<file path="src/rtl/instr_fetcher_pkg.sv">
// Shared constants and queue entry layout for the instruction fetcher.
// Fetch FSM encodings stay local to instr_fetcher.
package instr_fetcher_pkg;

  localparam int XLEN = 32;
  localparam logic [XLEN-1:0] DEFAULT_RESET_PC = 32'h0;

  typedef logic [XLEN-1:0] word_t;

  typedef struct packed {
    word_t pc;
    word_t instr;
    word_t pred_pc;
  } iq_entry_t;

endpackage

</file>
<file path="src/rtl/instr_queue.sv">
// Circular instruction queue: one push and one pop per cycle, flush empties it.
// Head entry is presented combinationally; storage itself is never reset.
module instr_queue
  import instr_fetcher_pkg::*;
#(
  parameter int DEPTH = 16
) (
  input  logic      clk_i,
  input  logic      reset_i,
  input  logic      en_i,
  input  logic      flush_i,
  input  logic      push_i,
  input  iq_entry_t push_data_i,
  input  logic      pop_i,
  output iq_entry_t head_o,
  output logic      empty_o,
  output logic      full_o
);

  localparam int PTR_W = $clog2(DEPTH);
  localparam logic [PTR_W:0] FULL_CNT = (PTR_W + 1)'(DEPTH);

  iq_entry_t        mem_q [DEPTH];
  logic [PTR_W-1:0] head_q, head_d;
  logic [PTR_W-1:0] tail_q, tail_d;
  logic [PTR_W:0]   count_q, count_d;
  logic             active;
  logic             do_pop;
  logic             do_push;

  assign empty_o = (count_q == '0);
  assign full_o  = (count_q == FULL_CNT);
  assign head_o  = mem_q[head_q];

  // A flush wins over any same-cycle push or pop.
  assign active  = en_i & ~flush_i;
  assign do_pop  = active & pop_i & ~empty_o;
  assign do_push = active & push_i & (~full_o | do_pop);

  always_comb begin
    head_d  = head_q;
    tail_d  = tail_q;
    count_d = count_q;
    if (en_i && flush_i) begin
      head_d  = '0;
      tail_d  = '0;
      count_d = '0;
    end else begin
      if (do_push) tail_d = tail_q + 1'b1;
      if (do_pop)  head_d = head_q + 1'b1;
      case ({do_push, do_pop})
        2'b10:   count_d = count_q + 1'b1;
        2'b01:   count_d = count_q - 1'b1;
        default: count_d = count_q;
      endcase
    end
  end

  always_ff @(posedge clk_i) begin
    if (reset_i) begin
      head_q  <= '0;
      tail_q  <= '0;
      count_q <= '0;
    end else begin
      head_q  <= head_d;
      tail_q  <= tail_d;
      count_q <= count_d;
    end
  end

  always_ff @(posedge clk_i) begin
    if (do_push) mem_q[tail_q] <= push_data_i;
  end

endmodule

</file>
<file path="src/rtl/instr_fetcher.sv">
// Fetch front end: one outstanding ICache request, predictor-driven next PC,
// ROB redirect handling and an instruction queue feeding decode.
module instr_fetcher
  import instr_fetcher_pkg::*;
#(
  parameter logic [XLEN-1:0] RESET_PC = DEFAULT_RESET_PC,
  parameter int              IQ_DEPTH = 16
) (
  input  logic            clk_i,
  input  logic            reset_i,
  input  logic            rdy_i,
  output logic            ic_req_valid_o,
  output logic [XLEN-1:0] ic_req_pc_o,
  input  logic            ic_rsp_valid_i,
  input  logic [XLEN-1:0] ic_rsp_instr_i,
  output logic [XLEN-1:0] bp_pc_o,
  output logic [XLEN-1:0] bp_instr_o,
  input  logic [XLEN-1:0] bp_next_pc_i,
  output logic            iq_valid_o,
  output logic [XLEN-1:0] iq_instr_o,
  output logic [XLEN-1:0] iq_pc_o,
  output logic [XLEN-1:0] iq_pred_pc_o,
  input  logic            iq_pop_i,
  input  logic            rob_flush_i,
  input  logic [XLEN-1:0] rob_flush_pc_i
);

  typedef enum logic [1:0] {
    S_IDLE,
    S_WAIT,
    S_DISCARD
  } state_e;

  state_e          state_q, state_d;
  logic [XLEN-1:0] pc_q, pc_d;
  logic            iq_full;
  logic            iq_empty;
  logic            iq_push;
  iq_entry_t       push_entry;
  iq_entry_t       head_entry;

  // Checking for space at request time guarantees room when the response lands.
  assign ic_req_valid_o = ~reset_i & rdy_i & ~rob_flush_i & (state_q == S_IDLE) & ~iq_full;
  assign ic_req_pc_o    = pc_q;

  assign bp_pc_o    = pc_q;
  assign bp_instr_o = ic_rsp_instr_i;

  assign iq_push    = rdy_i & ~rob_flush_i & (state_q == S_WAIT) & ic_rsp_valid_i;
  assign push_entry = '{pc: pc_q, instr: ic_rsp_instr_i, pred_pc: bp_next_pc_i};

  instr_queue #(
    .DEPTH(IQ_DEPTH)
  ) u_queue (
    .clk_i      (clk_i),
    .reset_i    (reset_i),
    .en_i       (rdy_i),
    .flush_i    (rob_flush_i),
    .push_i     (iq_push),
    .push_data_i(push_entry),
    .pop_i      (iq_pop_i),
    .head_o     (head_entry),
    .empty_o    (iq_empty),
    .full_o     (iq_full)
  );

  assign iq_valid_o   = ~reset_i & ~iq_empty;
  assign iq_instr_o   = head_entry.instr;
  assign iq_pc_o      = head_entry.pc;
  assign iq_pred_pc_o = head_entry.pred_pc;

  // A redirect with a request still in flight must swallow that stale response.
  always_comb begin
    state_d = state_q;
    pc_d    = pc_q;
    if (rdy_i) begin
      if (rob_flush_i) begin
        pc_d = rob_flush_pc_i;
        if (state_q != S_IDLE && !ic_rsp_valid_i) state_d = S_DISCARD;
        else                                      state_d = S_IDLE;
      end else begin
        case (state_q)
          S_IDLE: begin
            if (ic_req_valid_o) state_d = S_WAIT;
          end
          S_WAIT: begin
            if (ic_rsp_valid_i) begin
              pc_d    = bp_next_pc_i;
              state_d = S_IDLE;
            end
          end
          S_DISCARD: begin
            if (ic_rsp_valid_i) state_d = S_IDLE;
          end
          default: state_d = S_IDLE;
        endcase
      end
    end
  end

  always_ff @(posedge clk_i) begin
    if (reset_i) begin
      state_q <= S_IDLE;
      pc_q    <= RESET_PC;
    end else begin
      state_q <= state_d;
      pc_q    <= pc_d;
    end
  end

endmodule

</file>
<file path="config.mk">
export PLATFORM = asap7
export DESIGN_NAME = instr_fetcher
export DESIGN_NICKNAME = d
export VERILOG_FILES = /design/src/rtl/instr_fetcher_pkg.sv /design/src/rtl/instr_queue.sv /design/src/rtl/instr_fetcher.sv
export SDC_FILE = /design/constraint.sdc
export NUM_CORES = 1
export LEC_CHECK = 0
export BUFFER_PORTS_ARGS = -buffer_cell BUFx4_ASAP7_75t_R
export CAP_MARGIN = 15
export CORE_MARGIN = 2
export CORE_UTILIZATION = 60
export CORNER = WC
export DETAILED_ROUTE_END_ITERATION = 6
export PLACE_DENSITY = 0.79
export SYNTH_ARGS = -nofsm -noshare
export SYNTH_HDL_FRONTEND = slang
export SYNTH_HIERARCHICAL = 1
export SYNTH_MINIMUM_KEEP_SIZE = 0
export SYNTH_SLANG_ARGS = --single-unit
</file>
<file path="constraint.sdc">
# times in ps, capacitances in fF
create_clock -name clk_i -period 1370 [get_ports clk_i]
set_input_delay 274 -clock clk_i [delete_from_list [all_inputs] [get_ports clk_i]]
set_output_delay 274 -clock clk_i [all_outputs]
set_load 5 [all_outputs]
</file>
==> impl_metrics.json, run 1 <==
{
  "skew_ps": 15.82,
  "endpoint_kind": "primary output",
  "maxCapViolCount": 0,
  "ctsResizeCount": 0,
  "synthesis.nets": 8865,
  "setup_viol": 0,
  "detail_route.wl_per_cell_um": 2.981,
  "routed_wl_mm": 26.34,
  "dp.cells": 8674,
  "crit_type": "reg2out",
  "hold_viol": 0,
  "seq_area_frac_synth": 0.4233,
  "hold_buffers": 0,
  "worst_slew_pin_slew_ps": 320.7,
  "placed_area_mm2": 0.001067,
  "synth_cell_type_count": 35,
  "nNetsFinal": 8474,
  "grt_pass1_vias": 67340,
  "syn2layout_area_growth_pct": 2.282,
  "max-vdd-ir-drop_mv": 1.609,
  "firstDrtPassIters": 5,
  "clock_sinks": 1587,
  "rows": 157,
  "hold_path.class": "reg2reg",
  "cp_common_cell": "BUFx6f",
  "p_clk_frac": 0.448,
  "drt_iter0_markers": 2238,
  "die_area_mm2": 0.002179,
  "final_cells": 8837,
  "p_per_area_mw_per_mm2": 2025,
  "place.port_buffers": 295,
  "intPower_w": 0.001781,
  "clk_path_buf_depth": 3,
  "min_period_ps": 1225,
  "final_common_cell": "AO21x1",
  "die_h_um": 46.69,
  "grt_pass1_wl_mm": 38.73,
  "total_power_w": 0.002264,
  "postCtsSetupRepairBufs": 0,
  "rsz0062_at_grt": "no",
  "syn_area_mm2": 0.001093,
  "final-max-slew-violation-count": 7,
  "start_kind": "flip-flop",
  "clock.fmax_mhz": 816.4,
  "status": "finished with violations",
  "place.gp.congestion": 0.5780,
  "vias": 75600,
  "ios": 296,
  "max_stage_delay_ps": 188,
  "die_w_um": 46.69,
  "switching_power_w": 0.0004680,
  "core_area_mm2": 0.001806,
  "cts.clk_slew.worst_paths_ps": 23,
  "n_fill_cell": 8904,
  "failed_checks": "max-slew violations",
  "drc_errors": 0,
  "via_per_inst": 8.555,
  "ys_warn_count": 33,
  "postRouteAntennaNets": 0,
  "path_cells": "BUFx6f -> BUFx6f -> NAND2x1 -> OA211x2 -> OR3x1 -> AND3x1 -> AO21x1 -> BUFx4",
  "diodes": 0,
  "p_leak_nw": 15360,
  "drive_gt1_frac": 0.2013,
  "slowest_stage": "DFFHQNx3",
  "seqPwrFrac": 0.488,
  "worstPathRequired_ps": 1096,
  "slew_headroom": -0.002260,
  "cts.htree.levels": 3,
  "grt_use_total": 0.1392,
  "tns_ps": 0,
  "cts_tree": "done",
  "worstPathArrival_ps": 951,
  "clock_latency_ps": 139,
  "final_area_mm2": 0.001118,
  "worstPathMaxFanout": 93,
  "fin_crit_sh": 0.8941,
  "start_util": 0.6053,
  "power.share.switching": 0.2067,
  "async_flop_share": 0,
  "synth.avg_cell_area_um2": 0.1248,
  "cts_buffers": 87,
  "grt_max_degree": 105,
  "path_delay_family": "buffers and inverters",
  "grt.overflow.total": 0,
  "critPathBufInv": 3,
  "synthCells": 8761,
  "synth_seq_cells": 1587,
  "cts-root-buf": "BUFx16f",
  "share_comb_of_total_power": 0.064,
  "synth_ff_type": "DFFHQNx1",
  "dp_hpwl_mm": 15.37,
  "layout_common_cells": "AO21x1, DFFHQNx1, NOR2x1, NAND2x1, INVx1"
}
## layer usage
layer / vias to the layer above / track usage / wire length, µm
M1: 28360 / - / -
M2: 40910 / 0.3264 / 9212
M3: 5775 / 0.2895 / 12860
M4: 546 / 0.03565 / 3500
M5: 6 / 0.02361 / 738
M6: 0 / 0.001765 / 35
M7: - / 0 / 0
## power groups by stage
| stage | combinational (W) | clock (W) | sequential (W) |
|---|---|---|---|
| after CTS | 0.000145 | 0.00101 | 0.00111 |
| after floorplan | 0.000107 | 0 | 0.00114 |
| after detailed placement | 0.000144 | 0 | 0.00114 |
| final | 0.000144 | 0.00101 | 0.00111 |
| after global placement | 0.000144 | 0 | 0.00114 |
| after global routing | 0.000149 | 0.00104 | 0.00111 |
## sequential cells by signal (all words and copies together) (netlist names), named ones only
register,flops
u_queue/mem_q,1536
bp_pc_o,32
u_queue/count_q,5
u_queue/head_q,4
u_queue/tail_q,4
state_q,2
## synth_stat cells, types with 9 or more instances
library cell / number / area, µm²
OA21x2: 193 / 19.70
BUFx2: 701 / 51.10
AO21x2: 9 / 0.9185
NAND2x1: 773 / 67.62
AND3x1: 108 / 9.448
OA211x2: 707 / 82.46
AO21x1: 1786 / 156.2
BUFx6f: 54 / 7.873
INVx1: 729 / 31.89
BUFx3: 125 / 10.94
AND2x2: 48 / 4.199
OR2x2: 96 / 8.398
NOR2x1: 1156 / 101.1
OAI21x1: 98 / 11.43
AND4x1: 298 / 30.41
DFFHQNx1: 1587 / 462.8
BUFx12f: 50 / 13.12
OR3x1: 199 / 17.41
## stage by stage
| stage | util | hold slack [ps] | worst slack [ps] |
|---|---|---|---|
| global route | 0.6191 | 98.41 | 143.1 |
| global placement | 0.5909 | 96.34 | 267.6 |
| floorplan | - | 94.63 | 509.9 |
| CTS | 0.6191 | 97.39 | 180.7 |
| detailed placement | 0.5909 | 96.33 | 257.6 |
| finish | 0.6191 | 97.31 | 145.1 |
## kinds of logic (layout without fill, tap and decap cells)
logic type,Yosys count,in the layout,synth area share
AOI/OAI and AO/OA,2799,2799,0.2486
adders and majority gates,2,2,0.0003734
buffers and inverters,1666,1349,0.1058
DFF,1587,1587,0.4233
xor gates and xnor gates,7,7,0.001027
and+or+nand+nor,2700,2700,0.2210
## cell type report
type                       instances  area [µm²]  share of cell area
multi-input combinational       5508       514.8              0.4604
sequential                      1587       462.9              0.4140
clock buffer                     143       48.51             0.04338
timing repair buffer             455       45.72             0.04089
inverter                         731       32.27             0.02886
tap                              393       11.46             0.01025
clock inverter                    20       2.493            0.002230
## worst register-to-register path, stage by stage (launching register included)
cell      delay [ps]
DFFHQNx1         109
INVx2             26
AND5x1            80
AND3x1           123
BUFx2            154
AND4x1           123
BUFx3            130
NOR2x1            80
AO21x1            41
## final timing paths
check / start / endpoint / slack, ps / cells past startpoint
setup / recovery: flip-flop / iq_pred_pc_o[29] / 145 / 8
hold / removal: u_queue/mem_q[13][57] / u_queue/mem_q[13][57] / 97 / 2
setup reg to reg: state_q[0] / u_queue/mem_q[10][2] / 491 / 8
hold reg to reg: u_queue/mem_q[13][57] / u_queue/mem_q[13][57] / 97 / 2
(Power assumes the default switching activity.)
==> run 2: changes to the inputs <==
CORE_UTILIZATION = 42   (was 60)
PLACE_DENSITY = 0.59   (was 0.79)
clock period = 1210 ps   (was 1370 ps; I/O delays follow)
==> impl_metrics.json, run 2 (synthesized netlist as in run 1, its figures left out) <==
{
  "status": "completed",
  "firstDrtPassIters": 6,
  "grt_use_total": 0.1095,
  "power.share.switching": 0.2121,
  "nNetsFinal": 8500,
  "dp.cells": 8861,
  "reg2reg_slack_ps": 410,
  "setup_ws_ps": 88.66,
  "diodes": 0,
  "postCtsSetupRepairBufs": 0,
  "rsz0062_at_grt": "no",
  "endpoint_kind": "primary output",
  "critical_path_depth": 8,
  "fin_crit_sh": 0.9267,
  "p_clk_frac": 0.452,
  "slowest_stage": "DFFHQNx3",
  "grt_pass1_wl_mm": 41.23,
  "crit_path_end": "iq_instr_o[4]",
  "final_common_cell": "AO21x1",
  "via_per_inst": 8.359,
  "hold_path.class": "reg2reg",
  "vias": 75540,
  "die_h_um": 55.02,
  "cts.clk_slew.worst_paths_ps": 21,
  "r2r-start": "u_queue/count_q[3]",
  "crit_type": "reg2out",
  "syn2layout_area_growth_pct": 3.202,
  "path_cells": "BUFx3 -> BUFx5 -> NAND2x1 -> OA211x2 -> OA21x2 -> AO21x1 -> AO21x1 -> BUFx4",
  "critPathBufInv": 3,
  "cp_common_cell": "AO21x1",
  "clk_path_buf_depth": 3,
  "cts_buffers": 95,
  "postRouteAntennaNets": 0,
  "rows": 188,
  "worst_slew_pin_slew_ps": 301.6,
  "start_util": 0.4229,
  "skew_ps": 19.70,
  "cts-root-buf": "BUFx16f",
  "min_period_ps": 1121,
  "grt.overflow.total": 0,
  "p_per_area_mw_per_mm2": 2288,
  "layout_common_cells": "AO21x1, DFFHQNx1, NOR2x1, NAND2x1, INVx1",
  "drc_errors": 0,
  "hold_buffers": 0,
  "die_w_um": 55.02,
  "reg2regPathDepth": 7,
  "ios": 296,
  "largest_register_ffs": 1536,
  "worstPathMaxFanout": 83,
  "worstPathRequired_ps": 968,
  "maxCapViolCount": 0,
  "hold_viol": 0,
  "routed_wl_mm": 28.89,
  "dp_hpwl_mm": 16.69,
  "die_area_mm2": 0.003027,
  "switching_power_w": 0.0005475,
  "worstPathArrival_ps": 879,
  "place.port_buffers": 295,
  "path_delay_family": "buffers and inverters",
  "drt_iter0_markers": 1899,
  "clock.fmax_mhz": 891.8,
  "tns_ps": 0,
  "rr_endpoint": "u_queue/mem_q[12][50]",
  "clock_sinks": 1587,
  "grt_max_degree": 98,
  "max-vdd-ir-drop_mv": 1.301,
  "slew_headroom": 0.05748,
  "setup_viol": 0,
  "core_area_mm2": 0.002585,
  "regMostFlops": "u_queue/mem_q",
  "clock_latency_ps": 146,
  "total_power_w": 0.002581,
  "intPower_w": 0.002018,
  "p_leak_nw": 15540,
  "start_kind": "flip-flop",
  "detail_route.wl_per_cell_um": 3.197,
  "place.gp.congestion": 0.5650,
  "pre_cts_slack_ps": 220.4,
  "worst_hold_slack_ps": 97.39,
  "grt_pass1_vias": 66090,
  "final-max-slew-violation-count": 0,
  "cts.htree.levels": 3,
  "seqPwrFrac": 0.485,
  "share_comb_of_total_power": 0.063,
  "cts_tree": "done",
  "max_stage_delay_ps": 178,
  "drive_gt1_frac": 0.2039,
  "final_cells": 9037,
  "ctsResizeCount": 0
}
[run 2: changes by cell type in the layout (fill, tap and decap cells not counted), moves of 3 or more]
cell / change
INVx3: +6
BUFx10: -6
BUFx16f: +3
BUFx6f: +19
BUFx5: -3
BUFx4f: +4
[run 2: through the flow]
stage / util / cell area [µm²]
finish: 0.4365 / 1128
global route: 0.4365 / 1128
detailed placement: 0.4157 / 1074
floorplan: - / 1093
global placement: 0.4157 / 1074
CTS: 0.4359 / 1127
[run 2: power groups by stage]
stage | combinational [W] | clock, W | sequential [W]
floorplan | 0.000119 | 0 | 0.00129
global placement | 0.000164 | 0 | 0.00129
detailed placement | 0.000164 | 0 | 0.00129
CTS | 0.000165 | 0.00117 | 0.00125
global route | 0.000170 | 0.00121 | 0.00125
finish | 0.000163 | 0.00117 | 0.00125
[run 2: how the worst min path moves through the flow]
stage / cells past startpoint / slack (ps) / endpoint / startpoint
after global routing: 2 / 99 / u_queue/mem_q[3][12] / u_queue/mem_q[3][12]
after detailed placement: 2 / 96 / u_queue/mem_q[3][22] / u_queue/mem_q[3][22]
after CTS: 2 / 97 / u_queue/mem_q[15][39] / u_queue/mem_q[15][39]
after global placement: 2 / 96 / u_queue/mem_q[13][46] / u_queue/mem_q[13][46]
after floorplan: 2 / 95 / u_queue/mem_q[13][0] / u_queue/mem_q[13][0]
final: 2 / 97 / u_queue/mem_q[13][54] / u_queue/mem_q[13][54]
[run 2: tightest hold or removal path, cell delays in order, from the launching register on]
cell and delay, ps:
DFFHQNx1 71, INVx1 15, AO21x1 31
[run 2: final cells by class]
type	count	area, µm²
flip-flops and latches	1587	462.9
inverters	731	32.27
fillers	12660	1457
clock inverters	26	3.864
multi-input cells	5508	514.8
repair buffers	473	49.40
clock buffers	146	48.48
well taps	566	16.50
[run 2: layer usage]
layer | GRT usage | wire length, µm | vias up | part of all wire
M7 | 0 | 0 | - | 0
M6 | 0 | 2 | 0 | 0.000069
M5 | 0.01554 | 554 | 2 | 0.019
M4 | 0.02440 | 2664 | 387 | 0.092
M3 | 0.2241 | 13850 | 4288 | 0.48
M2 | 0.2665 | 11820 | 42450 | 0.41
M1 | - | - | 28420 | -
==> run 3: changes to the inputs <==
CTS_BUF_LIST = BUFx2_ASAP7_75t_R BUFx4_ASAP7_75t_R BUFx8_ASAP7_75t_R   (was not set)
clock period = 1339 ps   (was 1210 ps; I/O delays follow)
==> impl_metrics.json, run 3 (synthesized netlist as in run 1, its figures left out) <==
{
  "rsz0062_at_grt": "no",
  "slowest_stage": "DFFHQNx3",
  "ios": 296,
  "maxCapViolCount": 0,
  "rows": 188,
  "slew_headroom": 0.03770,
  "grt_most_used_layer": "M2",
  "hold_viol": 0,
  "vias": 75500,
  "largest_register_ffs": 1536,
  "grt.overflow.total": 0,
  "regMostFlops": "u_queue/mem_q",
  "wirelength_m2_mm": 11.61,
  "routed_wl_mm": 28.61,
  "max-vdd-ir-drop_mv": 1.007,
  "start_kind": "flip-flop",
  "worstPathMaxFanout": 93,
  "detail_route.wl_per_cell_um": 3.111,
  "place.port_buffers": 295,
  "path_cells": "BUFx6f -> BUFx3 -> NAND2x1 -> OA211x2 -> OR3x1 -> AND3x1 -> AO21x1 -> BUFx4",
  "grt_pass1_wl_mm": 41.01,
  "dp_hpwl_mm": 16.34,
  "setup_viol": 0,
  "diodes": 0,
  "nNetsFinal": 8578,
  "path_delay_family": "buffers and inverters",
  "grt.m2_usage": 0.2587,
  "tns_ps": 0,
  "cts.clk_slew.worst_paths_ps": 22,
  "via_per_inst": 8.207,
  "worstPathArrival_ps": 998,
  "cts_buffers": 197,
  "worstPathRequired_ps": 1071,
  "grt_max_degree": 101,
  "place.gp.congestion": 0.5590,
  "gr-usage-m3": 0.2215,
  "routed-wl-m4_mm": 2.663,
  "syn2layout_area_growth_pct": 2.883,
  "drt_iter0_markers": 1924,
  "hold_buffers": 0,
  "min_period_ps": 1266,
  "die_h_um": 55.02,
  "p_leak_nw": 15200,
  "p_per_area_mw_per_mm2": 1982,
  "cts-root-buf": "BUFx8",
  "layout_common_cells": "AO21x1, DFFHQNx1, NOR2x1, NAND2x1, INVx1",
  "status": "completed",
  "n_fill_cell": 12790,
  "clock_latency_ps": 168,
  "core_area_mm2": 0.002585,
  "drive_gt1_frac": 0.2188,
  "die_w_um": 55.02,
  "clk_path_buf_depth": 3,
  "grt_use_total": 0.1087,
  "final_common_cell": "AO21x1",
  "postCtsSetupRepairBufs": 0,
  "grt_pass1_vias": 66160,
  "firstDrtPassIters": 4,
  "start_util": 0.4229,
  "dp.cells": 8841,
  "final-max-slew-violation-count": 0,
  "ctsResizeCount": 0,
  "clock_sinks": 1587,
  "clock.fmax_mhz": 789.9,
  "fin_crit_sh": 0.9454,
  "grt_util_m4": 0.02852,
  "cts.htree.levels": 4,
  "max_stage_delay_ps": 207,
  "die_area_mm2": 0.003027,
  "skew_ps": 15.16,
  "drc_errors": 0,
  "crit_type": "reg2out",
  "worst_slew_pin_slew_ps": 307.9,
  "hold_path.class": "reg2reg",
  "cts_tree": "done",
  "wl_m3_mm": 13.68,
  "critPathBufInv": 3,
  "postRouteAntennaNets": 0,
  "endpoint_kind": "primary output",
  "final_cells": 9199
}
## run 3: cell types whose count changed in the layout (fill, tap and decap cells not counted), moves of 4 or more
cell,delta
INVx5,-4
BUFx8,+249
BUFx24,-91
BUFx3,-13
BUFx4f,-19
INVx2,+9
INVx3,-6
BUFx6f,-16
BUFx16f,-12
BUFx10,-15
BUFx2,+65
BUFx5,+15
## run 3: final cells by class
class	count	area [µm²]	area share
Clock buffer	333	49.69	0.04418
Inverter	731	32.27	0.02869
Multi-Input combinational cell	5508	514.8	0.4577
Timing Repair Buffer	449	45.84	0.04076
Tap cell	566	16.50	0.01467
Clock inverter	25	2.726	0.002424
Sequential cell	1587	462.9	0.4116
## run 3: tightest hold or removal path: stages, from the launching register on
cell	delay, ps
DFFHQNx1	79
OAI21x1	15
AND3x1	28
## run 3: metrics by stage
| step | total power [W] | setup slack, ps | hold WS, ps | instance area [µm²] | util |
|---|---|---|---|---|---|
| 5_1_grt | 0.002282 | 37.46 | 98.13 | 1125 | 0.4351 |
| 6_report | 0.002229 | 73.09 | 93.18 | 1125 | 0.4351 |
| 3_3_place_gp | 0.001316 | 236.5 | 96.37 | 1072 | 0.4149 |
| 2_1_floorplan | 0.001276 | 485.1 | 94.63 | 1093 | - |
| 3_5_place_dp | 0.001317 | 213.9 | 96.32 | 1072 | 0.4149 |
| 4_1_cts | 0.002236 | 77.73 | 94.55 | 1125 | 0.4351 |
## run 3: final timing paths
check	start	to	slack, ps	cells past startpoint
max	flip-flop	iq_pc_o[7]	73	8
min	u_queue/head_q[2]	flip-flop	93	2
max reg2reg	u_queue/count_q[3]	u_queue/mem_q[1][53]	456	7
min reg2reg	u_queue/head_q[2]	flip-flop	93	2
## run 3: per-layer routing
metal | vias up | share of wire
M1 | 28660 | -
M2 | 42170 | 0.41
M3 | 4148 | 0.48
M4 | 526 | 0.093
M5 | 0 | 0.023
M6 | 0 | 0
M7 | - | 0
## run 3: power breakdown
part           internal [W]  leakage, nW  switching [W]
Sequential          0.00112         5030     0.00000680
Clock              0.000543          933       0.000406
Combinational     0.0000636         9240      0.0000752
Total               0.00173        15200       0.000488
